## config.mk

```make
export PLATFORM = ihp-sg13g2
export DESIGN_NAME = csr_access_unit_flat
export DESIGN_NICKNAME = d
export VERILOG_FILES = /design/src/rtl/csr_pkg.sv /design/src/rtl/csr_access_unit_if.sv /design/src/rtl/csr_access_unit_alu.sv /design/src/rtl/csr_access_unit.sv /design/src/flat_wrapper.sv
export SDC_FILE = /design/constraint.sdc
export NUM_CORES = 1
export LEC_CHECK = 0
export ABC_CLOCK_PERIOD_IN_PS = 2650
export BUFFER_PORTS_ARGS = -buffer_cell sg13g2_buf_2
export CORE_MARGIN = 20
export CORE_UTILIZATION = 59
export CTS_CLUSTER_DIAMETER = 60
export DETAILED_ROUTE_END_ITERATION = 12
export GPL_TIMING_DRIVEN = 0
export PLACE_DENSITY = 0.92
export REMOVE_ABC_BUFFERS = 1
export SLEW_MARGIN = 20
export SYNTH_ARGS = -nofsm -noshare
export SYNTH_HDL_FRONTEND = slang
export SYNTH_SLANG_ARGS = --single-unit
```

## constraint.sdc

```tcl
create_clock -name CLK -period 2.65 [get_ports CLK]
set_input_delay 0.3975 -clock CLK [delete_from_list [all_inputs] [get_ports CLK]]
set_output_delay 0.3975 -clock CLK [all_outputs]
set_load 0.05 [all_outputs]
```

## src/rtl/csr_pkg.sv

```systemverilog
// Shared CSR constants: architectural addresses, Zicsr funct3 encodings,
// privilege levels and the access-unit state encoding.
package csr_pkg;

  localparam logic [11:0] CSR_MSTATUS = 12'h300;
  localparam logic [11:0] CSR_MTVEC   = 12'h305;
  localparam logic [11:0] CSR_MEPC    = 12'h341;
  localparam logic [11:0] CSR_MCAUSE  = 12'h342;

  localparam logic [2:0] FUNCT3_CSRRW  = 3'b001;
  localparam logic [2:0] FUNCT3_CSRRS  = 3'b010;
  localparam logic [2:0] FUNCT3_CSRRC  = 3'b011;
  localparam logic [2:0] FUNCT3_CSRRWI = 3'b101;
  localparam logic [2:0] FUNCT3_CSRRSI = 3'b110;
  localparam logic [2:0] FUNCT3_CSRRCI = 3'b111;

  // Operation selector is funct3[1:0]; 2'b00 is not a CSR access.
  localparam logic [1:0] CSR_OP_NONE = 2'b00;
  localparam logic [1:0] CSR_OP_RW   = 2'b01;
  localparam logic [1:0] CSR_OP_RS   = 2'b10;
  localparam logic [1:0] CSR_OP_RC   = 2'b11;

  localparam logic [1:0] PRIV_U = 2'd0;
  localparam logic [1:0] PRIV_S = 2'd1;
  localparam logic [1:0] PRIV_M = 2'd3;

  localparam logic [2:0] ST_IDLE    = 3'd0;
  localparam logic [2:0] ST_RD      = 3'd1;
  localparam logic [2:0] ST_WR      = 3'd2;
  localparam logic [2:0] ST_RSP     = 3'd3;
  localparam logic [2:0] ST_T_EPC   = 3'd4;
  localparam logic [2:0] ST_T_CAUSE = 3'd5;
  localparam logic [2:0] ST_T_VEC   = 3'd6;
  localparam logic [2:0] ST_T_DONE  = 3'd7;

endpackage

```

## src/rtl/csr_access_unit_if.sv

```systemverilog
// Read/write port bundle between the CSR access unit (master) and the CSR file (slave).
interface csr_access_unit_if #(
  parameter int unsigned XLEN = 64
);
  logic [11:0]     CSR_SR;
  logic [XLEN-1:0] CSR_RDATA;
  logic [11:0]     CSR_DR;
  logic [XLEN-1:0] CSR_DATA;
  logic            CSR_LD_REG;

  modport master (
    output CSR_SR,
    input  CSR_RDATA,
    output CSR_DR,
    output CSR_DATA,
    output CSR_LD_REG
  );

  modport slave (
    input  CSR_SR,
    output CSR_RDATA,
    input  CSR_DR,
    input  CSR_DATA,
    input  CSR_LD_REG
  );
endinterface

```

## src/rtl/csr_access_unit_alu.sv

```systemverilog
// Combinational CSR data merge (RW/RS/RC) and access legality check.
module csr_alu
  import csr_pkg::*;
#(
  parameter int unsigned XLEN = 64
) (
  input  logic [1:0]      op,
  input  logic [3:0]      addr_hi,
  input  logic [1:0]      privilege,
  input  logic            rs1_nz,
  input  logic [XLEN-1:0] operand,
  input  logic [XLEN-1:0] old_data,
  output logic [XLEN-1:0] wdata,
  output logic            write_req,
  output logic            illegal
);

  // Legality: addr_hi[3:2]==11 marks read-only space, addr_hi[1:0] is the minimum privilege.
  always_comb begin
    write_req = (op == CSR_OP_RW) | rs1_nz;
    illegal   = (op == CSR_OP_NONE)
              | (addr_hi[1:0] > privilege)
              | ((addr_hi[3:2] == 2'b11) & write_req);
  end

  // Write-data merge against the value read in the previous cycle.
  always_comb begin
    wdata = old_data;
    unique case (op)
      CSR_OP_RW: wdata = operand;
      CSR_OP_RS: wdata = old_data | operand;
      CSR_OP_RC: wdata = old_data & ~operand;
      default:   wdata = old_data;
    endcase
  end

endmodule

```

## src/rtl/csr_access_unit.sv

```systemverilog
// CSR access unit: sequences Zicsr read-modify-write accesses and trap entry
// (mepc/mcause writes, mtvec read, redirect target) over the CSR file ports.
module csr_access_unit
  import csr_pkg::*;
#(
  parameter int unsigned XLEN        = 64,
  parameter logic [11:0] MEPC_ADDR   = CSR_MEPC,
  parameter logic [11:0] MCAUSE_ADDR = CSR_MCAUSE,
  parameter logic [11:0] MTVEC_ADDR  = CSR_MTVEC
) (
  input  logic            CLK,
  input  logic            RST_N,
  input  logic            REQ_VALID,
  output logic            REQ_READY,
  input  logic [2:0]      FUNCT3,
  input  logic [11:0]     CSR_ADDR,
  input  logic [XLEN-1:0] RS1_DATA,
  input  logic [4:0]      ZIMM,
  input  logic            RS1_NZ,
  input  logic [1:0]      PRIVILEGE,
  output logic            RSP_VALID,
  input  logic            RSP_READY,
  output logic [XLEN-1:0] RSP_DATA,
  output logic            RSP_ILLEGAL,
  input  logic            TRAP_REQ,
  input  logic [XLEN-1:0] TRAP_CAUSE,
  input  logic [XLEN-1:0] TRAP_PC,
  output logic            TRAP_DONE,
  output logic [XLEN-1:0] TRAP_TARGET,
  csr_access_unit_if.master csr
);

  localparam logic [XLEN-1:0] ALIGN_MASK = {{(XLEN-2){1'b1}}, 2'b00};

  logic [2:0]      state_q;
  logic [1:0]      op_q;
  logic [11:0]     addr_q;
  logic [XLEN-1:0] operand_q;
  logic            nz_q;
  logic [1:0]      priv_q;
  logic [XLEN-1:0] old_q;
  logic            ill_q;
  logic [XLEN-1:0] cause_q;
  logic [XLEN-1:0] pc_q;
  logic [XLEN-1:0] target_q;

  logic [XLEN-1:0] alu_wdata;
  logic            alu_write_req;
  logic            alu_illegal;
  logic [XLEN-1:0] req_operand;
  logic [XLEN-1:0] vec_target;

  csr_alu #(.XLEN(XLEN)) u_alu (
    .op        (op_q),
    .addr_hi   (addr_q[11:8]),
    .privilege (priv_q),
    .rs1_nz    (nz_q),
    .operand   (operand_q),
    .old_data  (old_q),
    .wdata     (alu_wdata),
    .write_req (alu_write_req),
    .illegal   (alu_illegal)
  );

  // Immediate forms take zero-extended zimm, register forms take rs1.
  always_comb begin
    req_operand = FUNCT3[2] ? {{(XLEN-5){1'b0}}, ZIMM} : RS1_DATA;
  end

  // Trap vector: vectored mode only for interrupts; mode 1x behaves as direct.
  always_comb begin
    vec_target = csr.CSR_RDATA & ALIGN_MASK;
    if ((csr.CSR_RDATA[1:0] == 2'b01) && cause_q[XLEN-1])
      vec_target = (csr.CSR_RDATA & ALIGN_MASK)
                 + {{(XLEN-8){1'b0}}, cause_q[5:0], 2'b00};
  end

  // Sequencer state and per-transaction capture registers.
  always_ff @(posedge CLK or negedge RST_N) begin
    if (!RST_N) begin
      state_q   <= ST_IDLE;
      op_q      <= '0;
      addr_q    <= '0;
      operand_q <= '0;
      nz_q      <= 1'b0;
      priv_q    <= '0;
      old_q     <= '0;
      ill_q     <= 1'b0;
      cause_q   <= '0;
      pc_q      <= '0;
      target_q  <= '0;
    end else begin
      case (state_q)
        ST_IDLE: begin
          if (TRAP_REQ) begin
            cause_q <= TRAP_CAUSE;
            pc_q    <= TRAP_PC;
            state_q <= ST_T_EPC;
          end else if (REQ_VALID) begin
            op_q      <= FUNCT3[1:0];
            addr_q    <= CSR_ADDR;
            operand_q <= req_operand;
            nz_q      <= RS1_NZ;
            priv_q    <= PRIVILEGE;
            state_q   <= ST_RD;
          end
        end
        ST_RD: begin
          old_q   <= csr.CSR_RDATA;
          ill_q   <= alu_illegal;
          state_q <= (alu_illegal || !alu_write_req) ? ST_RSP : ST_WR;
        end
        ST_WR:      state_q <= ST_RSP;
        ST_RSP:     if (RSP_READY) state_q <= ST_IDLE;
        ST_T_EPC:   state_q <= ST_T_CAUSE;
        ST_T_CAUSE: state_q <= ST_T_VEC;
        ST_T_VEC: begin
          target_q <= vec_target;
          state_q  <= ST_T_DONE;
        end
        ST_T_DONE:  state_q <= ST_IDLE;
        default:    state_q <= ST_IDLE;
      endcase
    end
  end

  // Handshake and trap outputs decoded from state; RST_N gates ready during reset.
  always_comb begin
    REQ_READY   = RST_N && (state_q == ST_IDLE) && !TRAP_REQ;
    RSP_VALID   = (state_q == ST_RSP);
    RSP_DATA    = old_q;
    RSP_ILLEGAL = (state_q == ST_RSP) && ill_q;
    TRAP_DONE   = (state_q == ST_T_DONE);
    TRAP_TARGET = target_q;
  end

  // CSR file port drive; the write strobe exists only in WR, T_EPC and T_CAUSE.
  always_comb begin
    csr.CSR_SR     = '0;
    csr.CSR_DR     = '0;
    csr.CSR_DATA   = '0;
    csr.CSR_LD_REG = 1'b0;
    case (state_q)
      ST_RD:    csr.CSR_SR = addr_q;
      ST_T_VEC: csr.CSR_SR = MTVEC_ADDR;
      ST_WR: begin
        csr.CSR_DR     = addr_q;
        csr.CSR_DATA   = alu_wdata;
        csr.CSR_LD_REG = 1'b1;
      end
      ST_T_EPC: begin
        csr.CSR_DR     = MEPC_ADDR;
        csr.CSR_DATA   = pc_q & ALIGN_MASK;
        csr.CSR_LD_REG = 1'b1;
      end
      ST_T_CAUSE: begin
        csr.CSR_DR     = MCAUSE_ADDR;
        csr.CSR_DATA   = cause_q;
        csr.CSR_LD_REG = 1'b1;
      end
      default: ;
    endcase
  end

endmodule

```

## src/flat_wrapper.sv

```systemverilog
// flat-port wrapper written by rule: the top's interface ports become plain ports
module csr_access_unit_flat import csr_pkg::*;
#(
  parameter int unsigned XLEN        = 64,
  parameter logic [11:0] MEPC_ADDR   = CSR_MEPC,
  parameter logic [11:0] MCAUSE_ADDR = CSR_MCAUSE,
  parameter logic [11:0] MTVEC_ADDR  = CSR_MTVEC
)
  (CLK, RST_N, REQ_VALID, REQ_READY, FUNCT3, CSR_ADDR, RS1_DATA, ZIMM, RS1_NZ, PRIVILEGE, RSP_VALID, RSP_READY, RSP_DATA, RSP_ILLEGAL, TRAP_REQ, TRAP_CAUSE, TRAP_PC, TRAP_DONE, TRAP_TARGET, csr_CSR_SR, csr_CSR_RDATA, csr_CSR_DR, csr_CSR_DATA, csr_CSR_LD_REG);
  csr_access_unit_if #(.XLEN(XLEN)) csr_i ();
  input  logic CLK;
  input  logic RST_N;
  input  logic REQ_VALID;
  output logic REQ_READY;
  input  logic [2:0] FUNCT3;
  input  logic [11:0] CSR_ADDR;
  input  logic [XLEN-1:0] RS1_DATA;
  input  logic [4:0] ZIMM;
  input  logic RS1_NZ;
  input  logic [1:0] PRIVILEGE;
  output logic RSP_VALID;
  input  logic RSP_READY;
  output logic [XLEN-1:0] RSP_DATA;
  output logic RSP_ILLEGAL;
  input  logic TRAP_REQ;
  input  logic [XLEN-1:0] TRAP_CAUSE;
  input  logic [XLEN-1:0] TRAP_PC;
  output logic TRAP_DONE;
  output logic [XLEN-1:0] TRAP_TARGET;
  output wire logic [$bits(csr_i.CSR_SR)-1:0] csr_CSR_SR;
  input wire logic [$bits(csr_i.CSR_RDATA)-1:0] csr_CSR_RDATA;
  output wire logic [$bits(csr_i.CSR_DR)-1:0] csr_CSR_DR;
  output wire logic [$bits(csr_i.CSR_DATA)-1:0] csr_CSR_DATA;
  output wire logic [$bits(csr_i.CSR_LD_REG)-1:0] csr_CSR_LD_REG;
  assign csr_CSR_SR = csr_i.CSR_SR;
  assign csr_i.CSR_RDATA = csr_CSR_RDATA;
  assign csr_CSR_DR = csr_i.CSR_DR;
  assign csr_CSR_DATA = csr_i.CSR_DATA;
  assign csr_CSR_LD_REG = csr_i.CSR_LD_REG;
  csr_access_unit #(.XLEN(XLEN), .MEPC_ADDR(MEPC_ADDR), .MCAUSE_ADDR(MCAUSE_ADDR), .MTVEC_ADDR(MTVEC_ADDR)) u_core (.CLK(CLK), .RST_N(RST_N), .REQ_VALID(REQ_VALID), .REQ_READY(REQ_READY), .FUNCT3(FUNCT3), .CSR_ADDR(CSR_ADDR), .RS1_DATA(RS1_DATA), .ZIMM(ZIMM), .RS1_NZ(RS1_NZ), .PRIVILEGE(PRIVILEGE), .RSP_VALID(RSP_VALID), .RSP_READY(RSP_READY), .RSP_DATA(RSP_DATA), .RSP_ILLEGAL(RSP_ILLEGAL), .TRAP_REQ(TRAP_REQ), .TRAP_CAUSE(TRAP_CAUSE), .TRAP_PC(TRAP_PC), .TRAP_DONE(TRAP_DONE), .TRAP_TARGET(TRAP_TARGET), .csr(csr_i));
endmodule
```

After elaboration in Yosys (flattened, before gate mapping)
Cells that the tools add are included.
{"block": "totals", "register_bits": 341, "in_bits": 284, "out_inout_bits": 221, "wordCells": 60}
{"block": "classes", "addsub": 1, "magnitude_cmp": 1, "n_eq_ne": 14, "muxes": 12, "bitwise_logic": 8, "n_reduce_logical": 13}
{"operator": "64-bit one-hot mux with 3 select lines", "n": 2}
{"operator": "64-bit two-way mux", "n": 2}
{"operator": "64-bit by 8-bit adder with 64-bit output", "n": 1}
{"operator": "64-bit AND", "n": 1}
{"operator": "64-bit NOT", "n": 1}
{"operator": "64-bit bitwise OR", "n": 1}
{"operator": "12-bit one-hot mux with 3 select lines", "n": 1}
{"operator": "12-bit one-hot mux with 2 select lines", "n": 1}
{"operator": "3-bit one-hot mux with 8 select lines", "n": 1}
{"operator": "3-bit == test, second input constant", "n": 4}
{"operator": "3-bit two-way mux", "n": 3}
{"operator": "2-bit == test, second input constant", "n": 3}
{"operator": "3-bit by 2-bit == test with 1-bit output, second input constant", "n": 2}
{"operator": "2-bit by 1-bit == test with 1-bit output, second input constant", "n": 2}
{"operator": "1-bit logical AND", "n": 4}
{"operator": "2-bit AND reduction", "n": 2}
{"operator": "3-bit by 1-bit == test with 1-bit output, second input constant", "n": 1}
{"operator": "3-bit zero test", "n": 1}
{"operator": "3-bit inequality test, second input constant", "n": 1}
{"operator": "1-bit bitwise OR", "n": 3}
{"operator": "3-bit AND reduction", "n": 1}
{"operator": "3-bit OR reduction", "n": 1}
{"operator": "2-bit greater-than comparator", "n": 1}
{"operator": "1-bit zero test", "n": 2}
{"operator": "6 further kinds", "n": 7}

Longest topological paths before layout
Gate-level depths: netlist (run 1).
{"block": "logic_depth", "word_depth": 7, "depth_mapped": 12, "ltp_nobuf": 7}

Cells and area by module
Synthesis (run 1) repeated with hierarchy kept, for this count alone.
{"block": "unflattened", "hier_cells": 1841, "area_unflattened_um2": 32698.3}
{"module": "csr_access_unit", "instances": 1, "cells_each": 1545, "area_each_um2": 29486.8, "seq_area_each_um2": 16509.2}
{"module": "csr_alu", "instances": 1, "cells_each": 296, "area_each_um2": 3211.5, "seq_area_each_um2": 0.0}

Worst setup path before layout (run 1)
No wires, ideal clock.
{"block": "synth_timing", "path_kind": "input port to flip-flop", "startpoint": "input csr_CSR_RDATA[11]", "endpoint": "register u_core.target_q[49] (netlist: u_core.TRAP_TARGET[49])", "setup_ps": 126, "arrival_ps": 1629, "required_ps": 2524, "setup_slack_ps": 895, "stages": 12, "path_buffers": 5, "path_cell_list": "buf_16 and4_1 buf_8 nand3_1 buf_4 nor4_2 nand4_1 buf_4 buf_16 nor3_2 xnor2_1 o21ai_1"}
{"block": "synth_between", "elab_chain_len": 2}
{"item": "start, declared", "line": "flat_wrapper.sv:31", "text": "input wire logic [$bits(csr_i.CSR_RDATA)-1:0] csr_CSR_RDATA;"}
{"item": "64-bit by 8-bit adder with 64-bit output", "line": "csr_access_unit.sv:75", "text": "+ {{(XLEN-8){1'b0}}, cause_q[5:0], 2'b00};"}
{"item": "64-bit two-way mux", "line": "csr_access_unit.sv:73", "text": "if ((csr.CSR_RDATA[1:0] == 2'b01) && cause_q[XLEN-1])"}
{"item": "end signal, assigned", "line": "csr_access_unit.sv:118", "text": "target_q <= vec_target;"}
{"item": "end, declared", "line": "csr_access_unit.sv:45", "text": "logic [XLEN-1:0] target_q;"}
Every way passes these cells.
A chain may end at the register's enable or synchronous reset.

Worst setup path after layout (run 1)
{"block": "layout_timing", "startpoint": "register u_core.op_q[0]", "endpoint": "output csr_CSR_DATA[27]"}
{"block": "layout_between", "elab_chain_len": 3, "elab_cells_between_ends": 5, "cone_classes": "3 x eq/ne; 2 x mux"}
{"item": "start, declared", "line": "csr_access_unit.sv:36", "text": "logic [1:0] op_q;"}
{"item": "start signal, assigned", "line": "csr_access_unit.sv:100", "text": "op_q <= FUNCT3[1:0];"}
{"item": "2-bit == test or 2-bit by 1-bit == test with 1-bit output (tied branches)", "line": "csr_access_unit_alu.sv:29", "text": "unique case (op)"}
{"item": "64-bit one-hot mux with 3 select lines (*)", "line": "csr_access_unit_alu.sv:29"}
{"item": "64-bit one-hot mux with 3 select lines (*)", "line": "csr_access_unit.sv:143", "text": "case (state_q)"}
{"item": "end, declared", "line": "flat_wrapper.sv:33", "text": "output wire logic [$bits(csr_i.CSR_DATA)-1:0] csr_CSR_DATA;"}
Mark *: on every way between the ends. The rest lies on a longest branch, timed or not.

==> metrics.md, run 1 <==
| Metric | Value |
|---|---|
| Core Footprint | `54300 um2` |
| List of most frequent post-synthesis cells | `dfrbpq_1, mux2_1, o21ai_1` |
| Top FF cell, synth | `dfrbpq_1` |
| Num CTS Buffers | `54` |
| Max IR drop VDD | `approximately 8600 uV` |
| Synth-to-Final Area Change | `22.5%` |
| Final min period | `between 2 and 3 ns` |
| Slew Limit Headroom | `70.0%` |
| Clock sinks | `337` |
| CTS clock-pin slew for the worst setup and hold paths | `0.03 ns` |
| ANT cells | `0` |
| Total power per unit cell area | `684 nW/um2` |
| Fin crit share | `94.6%` |
| H-tree depth | `3` |
| I/O Buffers | `500` |
| Vias/cell | `7.09` |
| Hold-fix buffers, CTS | `0` |
| GR Overflow Total | `0` |
| Final Hold Vio Count | `0` |
| RSZ-0062 raised after global routing | `false` |
| Seq/Total Area, Yosys | `50.3%` |
| Die height | `276 um` |
| Top post-synthesis cells by area | `dfrbpq_1, mux2_1, o21ai_1` |
| Final WS setup | `0.144 ns` |
| Vias in the first global route | `16900` |
| Vias | `roughly 18000` |
| Status | `completed` |
| Initial Util | `between 60% and 70%` |
| GRT Metal4 Usage | `1.56%` |
| CTS tree | `built` |
| Layout Nets | `2743` |
| Critical Path RT | `2.25 ns` |
| Worst Skew | `0.00620 ns` |
| Tot GR Track Use | `between 10% and 20%` |
| Layout cell share with drive strength beyond 1 | `25.2%` |
| Yosys cell types | `35` |
| Fmax | `roughly 400 MHz` |
| Hold Path Class | `input port to register` |
| TritonRoute pass-1 iters | `5` |
| Initial DRC count | `roughly 1500` |
| Pin count of the biggest net entering global routing | `9` |
| Place WS | `-0.0671 ns` |
| WL/cell | `between 30 and 40 um` |
| Slew Limit Fails | `0` |
| # setup viols final | `0` |
| Total length of routed wires | `just under 100000 um` |
| Syn_area_per_cell | `about 18 um2` |
| Number of tapcells | `0` |
| Yosys warnings | `1` |
| Max Cap Viol | `0` |
| Routability congestion estimate | `between 0.6 and 0.7` |
| Max-fanout violation count | `0` |
| Skew-Pair Late Insertion Delay | `0.32 ns` |
| Die X | `around 280 um` |
| Grt Metal2 use | `39.8%` |
| Final Non-Filler Cells | `between 2000 and 2500` |
| Crit-path max FO | `8` |
| Crit start category | `register` |
| Root Buffer | `buf_8` |
| Cells after synthesis | `1825` |
| Register bit total from synthesis | `337` |
| DPL Wire Length | `77500 um` |
| Leak pwr | `1250 nW` |
| Num ports | `roughly 500` |
| Least-Margin Pin Slew | `around 0.75 ns` |
| Die Area | `about 76000 um2` |
| Fillcell total | `~2100` |
| First-pass GRT wire length | `approximately 140000 um` |
| Area share of the largest cell type after synthesis | `50.3%` |
| Initial antenna violation count | `0` |
| Post-DRT Antenna Nets | `0` |
| Area leader, netlist | `dfrbpq_1` |
| Arr. time, crit path | `2.11 ns` |
| Most common cell in the netlist | `dfrbpq_1` |
| GRT busiest layer | `Metal2` |
| Number of remaining DRC errors | `0` |
| Placed cells | `2402` |
| Standard-cell rows | `61` |
| Hold Slack | `0.253 ns` |
| Cell area after synthesis | `32900 um2` |
| Crit Path Category | `register to primary output` |
| Kind of end point of the critical path | `primary output` |
| GRT Metal3 Usage | `25.4%` |
| CTS Buffer Depth | `3` |
worst paths after layout:
kind / to / depth (start not counted) / slack (ns) / start
max in group asynchronous: u_core.operand_q[3]$_DFFE_PN0P_ / 6 / 1.17 / RST_N
worst max register to register: u_core.TRAP_TARGET[61]$_DFFE_PN0P_ / 9 / 0.25 / u_core.cause_q[63]$_DFFE_PN0P_
min in group asynchronous: u_core.cause_q[53]$_DFFE_PN0P_ / 3 / 0.78 / RST_N
worst max-delay path: csr_CSR_DATA[27] / 8 / 0.14 / u_core.op_q[0]$_DFFE_PN0P_
worst min register to register: u_core.TRAP_TARGET[15]$_DFFE_PN0P_ / 2 / 0.28 / u_core.TRAP_TARGET[15]$_DFFE_PN0P_
worst min-delay path: u_core.operand_q[7]$_DFFE_PN0P_ / 3 / 0.25 / RS1_DATA[7]
kinds of logic (layout without fill, tap and decap cells):
kind of cell,after synthesis,count (layout),synth area share [%]
xor+xnor,65,65,2.87
simple gates,442,442,12.3
compound gates,477,477,13.7
buf+inv,232,875,5.91
flops,337,337,50.3
mux,271,271,15.0
other cells,1,2,0.0221
cells in the final DEF, fill, tap and decap left out, types with 36 or more instances in the layout:
cell      instances
a21oi_1         194
a22oi_1          68
buf_1           246
buf_16           49
buf_2           526
dfrbpq_1        337
inv_1            36
mux2_1          271
nand2_1         151
nand2b_1         62
o21ai_1         204
or2_1            69
xnor2_1          63
registers in the layout, summed over array words and instances, names as in the netlist:
| signal | count |
|---|---|
| u_core.RSP_DATA | 64 |
| u_core.state_q | 3 |
| u_core.nz_q | 1 |
| u_core.pc_q | 62 |
| u_core.cause_q | 64 |
| u_core.TRAP_TARGET | 62 |
| u_core.priv_q | 2 |
| u_core.operand_q | 64 |
| u_core.op_q | 2 |
| u_core.addr_q | 12 |
| u_core.ill_q | 1 |
critical path: stages (launching register included):
cell      delay, ns
dfrbpq_1       0.19
buf_1          0.19
buf_1          0.38
buf_1          0.33
mux2_1         0.23
or2_1          0.11
a22oi_1        0.11
a21oi_1        0.10
buf_2          0.16
layer usage:
layer | share of wire [%] | wire length [um] | vias up
Metal5 | 0.23 | 222 | -
Metal4 | 8.0 | 7900 | 18
Metal3 | 44 | 43500 | 1103
Metal2 | 48 | 46700 | 8469
Metal1 | - | - | 7918
stage by stage:
step	util [%]	total power, W	instance area [um2]	setup TNS [ns]
after floorplan	-	0.0193	31100	-379.72
after global placement	65.6	0.0228	35600	-1700.75
after detailed placement	69.2	0.0226	37600	-0.240
after CTS	74.0	0.0272	40200	0
after global routing	74.0	0.0284	40200	0
final	74.0	0.0275	40200	0
timing repair:
| action | in CTS | in global routing |
|---|---|---|
| resized for setup | 18 | 18 |
| cloned | 0 | 0 |
| setup buffers | 2 | 0 |
| endpoints found under the setup margin | 75 | 37 |
cell type report:
class	instances	area (um2)	share of cell area, %
clock inverters	7	52.6	0.131
repair buffers	776	6620	16.4
flip-flops and latches	337	16500	41.0
multi-input cells	1255	14400	35.8
clock buffers	59	2460	6.11
inverters	33	180	0.446
tie cells	2	14.5	0.0361
report_power, final:
group | internal (W) | switching (W)
combinational | 0.00396 | 0.00728
clock | 0.00296 | 0.00159
sequential | 0.0104 | 0.00131
(Power assumes the default switching activity.)
==> inputs of run 2 (changes only) <==
--- a/config.mk
+++ b/config.mk
@@ -5,14 +5,14 @@
 export SDC_FILE = /design/constraint.sdc
 export NUM_CORES = 1
 export LEC_CHECK = 0
-export ABC_CLOCK_PERIOD_IN_PS = 2650
+export ABC_CLOCK_PERIOD_IN_PS = 2590
 export BUFFER_PORTS_ARGS = -buffer_cell sg13g2_buf_2
 export CORE_MARGIN = 20
-export CORE_UTILIZATION = 59
+export CORE_UTILIZATION = 55
 export CTS_CLUSTER_DIAMETER = 60
 export DETAILED_ROUTE_END_ITERATION = 12
 export GPL_TIMING_DRIVEN = 0
-export PLACE_DENSITY = 0.92
+export PLACE_DENSITY = 0.86
 export REMOVE_ABC_BUFFERS = 1
 export SLEW_MARGIN = 20
 export SYNTH_ARGS = -nofsm -noshare
==> constraint.sdc (replaced) <==
create_clock -name CLK -period 2.59 [get_ports CLK]
set_input_delay 0.3885 -clock CLK [delete_from_list [all_inputs] [get_ports CLK]]
set_output_delay 0.3885 -clock CLK [all_outputs]
set_load 0.05 [all_outputs]
==> metrics.md, run 2 (same netlist as run 1, synthesis figures left out) <==
| Metric | Value |
|---|---|
| Max IR drop VDD | `17100 uV (+99%)` |
| Die height | `284 um (+3.1%)` |
| Slew Limit Headroom | `82.7% (+13 points)` |
| Metal4 wire len | `6290 um (-20%)` |
| I/O Buffers | `500 (unchanged)` |
| Routability congestion estimate | `0.630 (-0.13%)` |
| CTS clock-pin slew for the worst setup and hold paths | `0.03 ns (about the same)` |
| Most frequent cells in the layout | `buf_2, dfrbpq_1, mux2_1` |
| Number of remaining DRC errors | `0 (unchanged)` |
| Die X | `284 um (+3.1%)` |
| Slowest CP cell | `nor2b_2` |
| Status | `completed` |
| Total Power | `0.0280 W (+1.6%)` |
| Crit-path max FO | `8 (unchanged)` |
| Critical-path cell list | `buf_1, nor2b_2, buf_1, buf_1, buf_2, buf_2, a22oi_1, a21oi_1, buf_2` |
| Slew Limit Fails | `0 (unchanged)` |
| Hold Path Class | `input port to register` |
| Fillcell total | `2574 (+24%)` |
| Initial Util | `56.6% (-3.9 points)` |
| Placed instance area | `37600 um2 (about the same)` |
| Root Buffer | `buf_8` |
| DPL Wire Length | `77400 um (-0.16%)` |
| Multi-input gate area | `14400 um2 (unchanged)` |
| Fin crit share | `95.4%` |
| Final Hold Vio Count | `0 (unchanged)` |
| Crit start category | `register` |
| Number of tapcells | `0 (unchanged)` |
| Crit. Startpoint | `u_core.state_q[2]$_DFFE_PN0P_` |
| Vias in the first global route | `16700 (-1.6%)` |
| GR Overflow Total | `0 (unchanged)` |
| Layout Nets | `2738 (-0.18%)` |
| Standard-cell rows | `63 (+3.3%)` |
| Num CTS Buffers | `54 (unchanged)` |
| First-pass GRT wire length | `138000 um (-2.4%)` |
| Final std cell area, no fill | `40200 um2 (about the same)` |
| # setup viols final | `0 (unchanged)` |
| CP bufs+invs | `6 (+2)` |
| Max Cap Viol | `0 (unchanged)` |
| Num ports | `505 (unchanged)` |
| CTS tree | `built` |
| Final Non-Filler Cells | `2466 (-0.12%)` |
| Leak pwr | `1440 nW (+16%)` |
| Worst Skew | `0.0122 ns (+0.00604 ns)` |
| Pin count of the biggest net entering global routing | `9 (unchanged)` |
| ANT cells | `0 (unchanged)` |
| Slowest stage delay, CP | `0.21 ns (-0.17 ns)` |
| Vias/cell | `6.92 (-2.5%)` |
| Die Area | `80900 um2 (+6.2%)` |
| Core Footprint | `58100 um2 (+6.9%)` |
| Initial antenna violation count | `0 (unchanged)` |
| Placed cells | `2400 (-0.083%)` |
| Skew-Pair Late Insertion Delay | `0.32 ns (about the same)` |
| Metal2 WL | `47200 um (+1.1%)` |
| Total length of routed wires | `97000 um (-1.3%)` |
| WL/cell | `39.3 um (-1.2%)` |
| Uppermost routed layer | `Metal5` |
| CTS Buffer Depth | `3 (unchanged)` |
| Vias | `17100 (-2.6%)` |
| Max-fanout violation count | `0 (unchanged)` |
| TritonRoute pass-1 iters | `5 (unchanged)` |
| H-tree depth | `3 (unchanged)` |
| FF+latch area | `16500 um2 (about the same)` |
| Crit Path Category | `register to primary output` |
| Clock sinks | `337 (unchanged)` |
| DR WL Metal3 | `43400 um (-0.17%)` |
| Tot GR Track Use | `15.1% (-1.2 points)` |
| Delay-heaviest family, CP | `buffers and inverters` |
| Layout cell share with drive strength beyond 1 | `25.3% (+0.071 points)` |
| Fmax | `roughly 400 MHz` |
| HP Start | `RS1_DATA[48]` |
| Commonest non-fill, non-tap cell in the layout | `buf_2` |
| Least-Margin Pin Slew | `0.435 ns (-0.319 ns)` |
| Initial DRC count | `1457 (-4.8%)` |
| Critical Path RT | `2.20 ns (-0.05 ns)` |
| Kind of end point of the critical path | `primary output` |
| RR Startpoint | `u_core.cause_q[0]$_DFFE_PN0P_` |
| Arr. time, crit path | `2.08 ns (-0.03 ns)` |
| Post-DRT Antenna Nets | `0 (unchanged)` |
| Total power per unit cell area | `695 nW/um2 (+1.7%)` |
| Final min period | `2.47 ns` |
| Synth-to-Final Area Change | `22.4% (about the same)` |
==> run 2: cell types whose count changed in the layout (fill, tap and decap cells not counted), sizes merged <==
cell | previous run | this run
buf | 835 | 830
inv | 40 | 42
==> run 2: worst min-delay path, stage by stage <==
cell	delay (ns)
buf_2	0.06
nand2b_1	0.04
o21ai_1	0.05
==> run 2: metrics by stage <==
step	TNS, ns	util [%]	hold WS (ns)	setup WS (ns)
2_1_floorplan	-402.75	-	0.280	-1.97
3_3_place_gp	-1773.50	61.4	0.272	-4.09
3_5_place_dp	-11.34	64.8	0.276	-0.420
4_1_cts	0	69.2	0.210	0.0000768
5_1_grt	-0.00504	69.2	0.204	-0.00504
6_report	0	69.2	0.241	0.119
==> run 2: layer usage <==
layer   vias to the layer above  track usage [%]
Metal2                     8271             36.8
Metal5                        -                0
Metal1                     7889                -
Metal3                      881             24.1
Metal4                       13             1.02
==> run 2: worst paths after layout <==
check	end	cells past startpoint	slack, ns
hold / removal	u_core.operand_q[48]$_DFFE_PN0P_	3	0.24
setup / recovery	csr_CSR_DATA[63]	9	0.12
setup reg to reg	u_core.TRAP_TARGET[30]$_DFFE_PN0P_	11	0.26
hold reg to reg	u_core.TRAP_TARGET[61]$_DFFE_PN0P_	2	0.28
max in group asynchronous	u_core.pc_q[14]$_DFFE_PN0P_	6	0.97
min in group asynchronous	u_core.pc_q[54]$_DFFE_PN0P_	3	0.63
==> run 2: layout make-up <==
class	instances	area share, %
Timing Repair Buffer	771	16.4
Clock inverter	9	0.158
Clock buffer	59	6.06
Inverter	33	0.451
Multi-Input combinational cell	1255	35.8
Tie cell	2	0.0361
Sequential cell	337	41.1
==> run 2: power breakdown <==
group | total, W | internal, W | switching, W
clock network | 0.00465 | 0.00301 | 0.00164
registers | 0.0120 | 0.0107 | 0.00131
logic | 0.0113 | 0.00405 | 0.00730
==> run 2: what timing repair did <==
item,in CTS,in global routing
pin swaps,0,1
setup buffers,0,1
hold buffers,0,0
setup endpoints to repair,83,57
resized for setup,25,13
hold endpoints to repair,0,0
==> inputs of run 3 (changes only) <==
==> constraint.sdc (replaced) <==
create_clock -name CLK -period 2.59 [get_ports CLK]
set_input_delay 0.3885 -clock CLK [delete_from_list [all_inputs] [get_ports CLK]]
set_output_delay 0.3885 -clock CLK [all_outputs]
set_load 0.005 [all_outputs]
==> metrics.md, run 3 (same netlist as run 1, synthesis figures left out) <==
| Metric | Value |
|---|---|
| Status | `completed` |
| Tot GR Track Use | `15.1% (about the same)` |
| CTS Buffer Depth | `3 (unchanged)` |
| Gate power share | `33.5% (-7.1 points)` |
| Total power per unit cell area | `622 nW/um2 (-11%)` |
| Standard-cell rows | `63 (unchanged)` |
| Die X | `284 um (unchanged)` |
| Max IR drop VDD | `16600 uV (-3.2%)` |
| Worst Skew | `0.0129 ns (+0.000657 ns)` |
| Slowest CP cell | `buf_1` |
| Hold Slack | `0.242 ns (+0.000164 ns)` |
| Critical-path cell list | `buf_1, nor2b_2, buf_1, buf_1, buf_1, buf_2, a22oi_1, a21oi_1, buf_2` |
| Max-fanout violation count | `0 (unchanged)` |
| Initial antenna violation count | `0 (unchanged)` |
| WL/cell | `39.3 um (about the same)` |
| P_sw | `0.00736 W (-28%)` |
| Total length of routed wires | `97100 um (about the same)` |
| First-pass GRT wire length | `138000 um (about the same)` |
| Leak pwr | `1440 nW (about the same)` |
| # setup viols final | `0 (unchanged)` |
| Place WS | `-0.360 ns (+0.0600 ns)` |
| RSZ-0062 raised after global routing | `false` |
| Layout Nets | `2739 (+0.037%)` |
| CP bufs+invs | `6 (unchanged)` |
| Hold Path Class | `input port to register` |
| Number of tapcells | `0 (unchanged)` |
| Synth-to-Final Area Change | `22.3% (about the same)` |
| Arr. time, crit path | `2.12 ns (+0.04 ns)` |
| Vias | `17100 (+0.059%)` |
| Fillcell total | `2571 (-0.12%)` |
| I/O Buffers | `500 (unchanged)` |
| Crit Path Category | `register to primary output` |
| Root Buffer | `buf_8` |
| Num CTS Buffers | `54 (unchanged)` |
| Internal power | `0.0176 W (-0.40%)` |
| Final WS setup | `0.0847 ns (-0.0340 ns)` |
| Layout cell share with drive strength beyond 1 | `25.2% (-0.091 points)` |
| Slowest stage delay, CP | `0.25 ns (+0.04 ns)` |
| Final min period | `2.51 ns (+0.0340 ns)` |
| Vias in the first global route | `16700 (-0.0060%)` |
| CP dominant cell by count | `buf_1` |
| Clock sinks | `337 (unchanged)` |
| H-tree depth | `3 (unchanged)` |
| Delay-heaviest family, CP | `buffers and inverters` |
| Kind of end point of the critical path | `primary output` |
| CTS clock-pin slew for the worst setup and hold paths | `0.03 ns (about the same)` |
| CTS tree | `built` |
| Num ports | `505 (unchanged)` |
| Commonest non-fill, non-tap cell in the layout | `buf_2` |
| Switching power share of the total | `29.4% (-7.2 points)` |
| Most frequent cells in the layout | `buf_2, dfrbpq_1, mux2_1` |
| ANT cells | `0 (unchanged)` |
| Pin count of the biggest net entering global routing | `9 (unchanged)` |
| Final Util | `69.2% (about the same)` |
| Final Hold Vio Count | `0 (unchanged)` |
| Initial Util | `56.6% (unchanged)` |
| Die Area | `80900 um2 (unchanged)` |
| Slew Limit Fails | `0 (unchanged)` |
| Post-DRT Antenna Nets | `0 (unchanged)` |
| GR Overflow Total | `0 (unchanged)` |
| Reg power frac | `47.9% (+5.1 points)` |
| Least-Margin Pin Slew | `0.429 ns (-0.00578 ns)` |
| Skew-Pair Late Insertion Delay | `0.32 ns (about the same)` |
| Critical Path RT | `2.20 ns (about the same)` |
| Crit-path max FO | `8 (unchanged)` |
| Core Footprint | `58100 um2 (unchanged)` |
| TritonRoute pass-1 iters | `7 (+2)` |
| DPL Wire Length | `77400 um (unchanged)` |
| Vias/cell | `6.92 (about the same)` |
| Clock Power Share | `18.6% (+2.0 points)` |
| Max Cap Viol | `0 (unchanged)` |
| Number of remaining DRC errors | `0 (unchanged)` |
| Routability congestion estimate | `0.630 (unchanged)` |
| Fin crit share | `96.7% (+1.3 points)` |
| Die height | `284 um (unchanged)` |
| Crit start category | `register` |
| Fmax | `399 MHz (-1.4%)` |
| Initial DRC count | `1364 (-6.4%)` |
| Slew Limit Headroom | `82.9% (+0.23 points)` |
-- run 3: cell count changes in the layout (fill, tap and decap cells not counted) --
cell   previous run  this run
inv_2             6         5
buf_2           520       524
buf_1           244       246
inv_1            35        36
buf_4             6         1
-- run 3: power by group through the flow --
| stage | combinational, W | clock, W | sequential, W |
|---|---|---|---|
| after floorplan | 0.00509 | 0 | 0.0117 |
| after global placement | 0.00825 | 0 | 0.0122 |
| after detailed placement | 0.00816 | 0 | 0.0119 |
| after CTS | 0.00827 | 0.00461 | 0.0119 |
| after global routing | 0.00903 | 0.00479 | 0.0121 |
| final | 0.00838 | 0.00465 | 0.0120 |
-- run 3: area by class of cell --
cell class | instances | area [um2] | area share [%]
multi-input cells | 1255 | 14400 | 35.8
tie cells | 2 | 14.5 | 0.0361
clock buffers | 59 | 2440 | 6.06
repair buffers | 772 | 6580 | 16.4
flip-flops and latches | 337 | 16500 | 41.1
inverters | 33 | 180 | 0.447
clock inverters | 9 | 63.5 | 0.158
-- run 3: worst register-to-register path: cells and delay by family (launching register included) --
kind | cells | stage delay (ns)
AOI/OAI and AO/OA | 5 | 0.77
DFF | 1 | 0.23
xor gates and xnor gates | 1 | 0.11
buffers and inverters | 4 | 0.97
and+or+nand+nor | 1 | 0.13
-- run 3: final timing paths --
path | from | slack, ns | depth (start not counted) | to
hold / removal | RS1_DATA[27] | 0.24 | 3 | u_core.operand_q[27]$_DFFE_PN0P_
min in group asynchronous | RST_N | 0.63 | 3 | u_core.pc_q[19]$_DFFE_PN0P_
hold reg to reg | u_core.TRAP_TARGET[61]$_DFFE_PN0P_ | 0.28 | 2 | u_core.TRAP_TARGET[61]$_DFFE_PN0P_
max in group asynchronous | RST_N | 0.97 | 6 | u_core.pc_q[14]$_DFFE_PN0P_
setup reg to reg | u_core.cause_q[0]$_DFFE_PN0P_ | 0.26 | 11 | u_core.TRAP_TARGET[30]$_DFFE_PN0P_
setup / recovery | u_core.state_q[2]$_DFFE_PN0P_ | 0.08 | 9 | csr_CSR_DATA[63]
-- run 3: what timing repair did --
item / in CTS / in global routing
setup buffers: 0 / 1
setup endpoints to repair: 74 / 57
pin swaps: 0 / 1
endpoints found under the hold margin: 0 / 0
hold buffers: 0 / 0
gates resized for setup: 19 / 12
-- run 3: per-stage QoR --
step           power [W]  area [um2]   TNS, ns  cells
3_3_place_gp      0.0204       35600  -1767.10   2127
4_1_cts           0.0248       40100         0   2466
5_1_grt           0.0260       40200         0   2467
6_report          0.0250       40200         0   2467
3_5_place_dp      0.0201       37600     -8.49   2400
2_1_floorplan     0.0168       31100   -379.50   1627
-- run 3: routing by layer --
layer   routed length (um)  up-vias  track usage, %
Metal3               43600      831            24.1
Metal2               47300     8332            36.8
Metal1                   -     7884               -
Metal4                6020       17            1.02
Metal5                  70        -               0
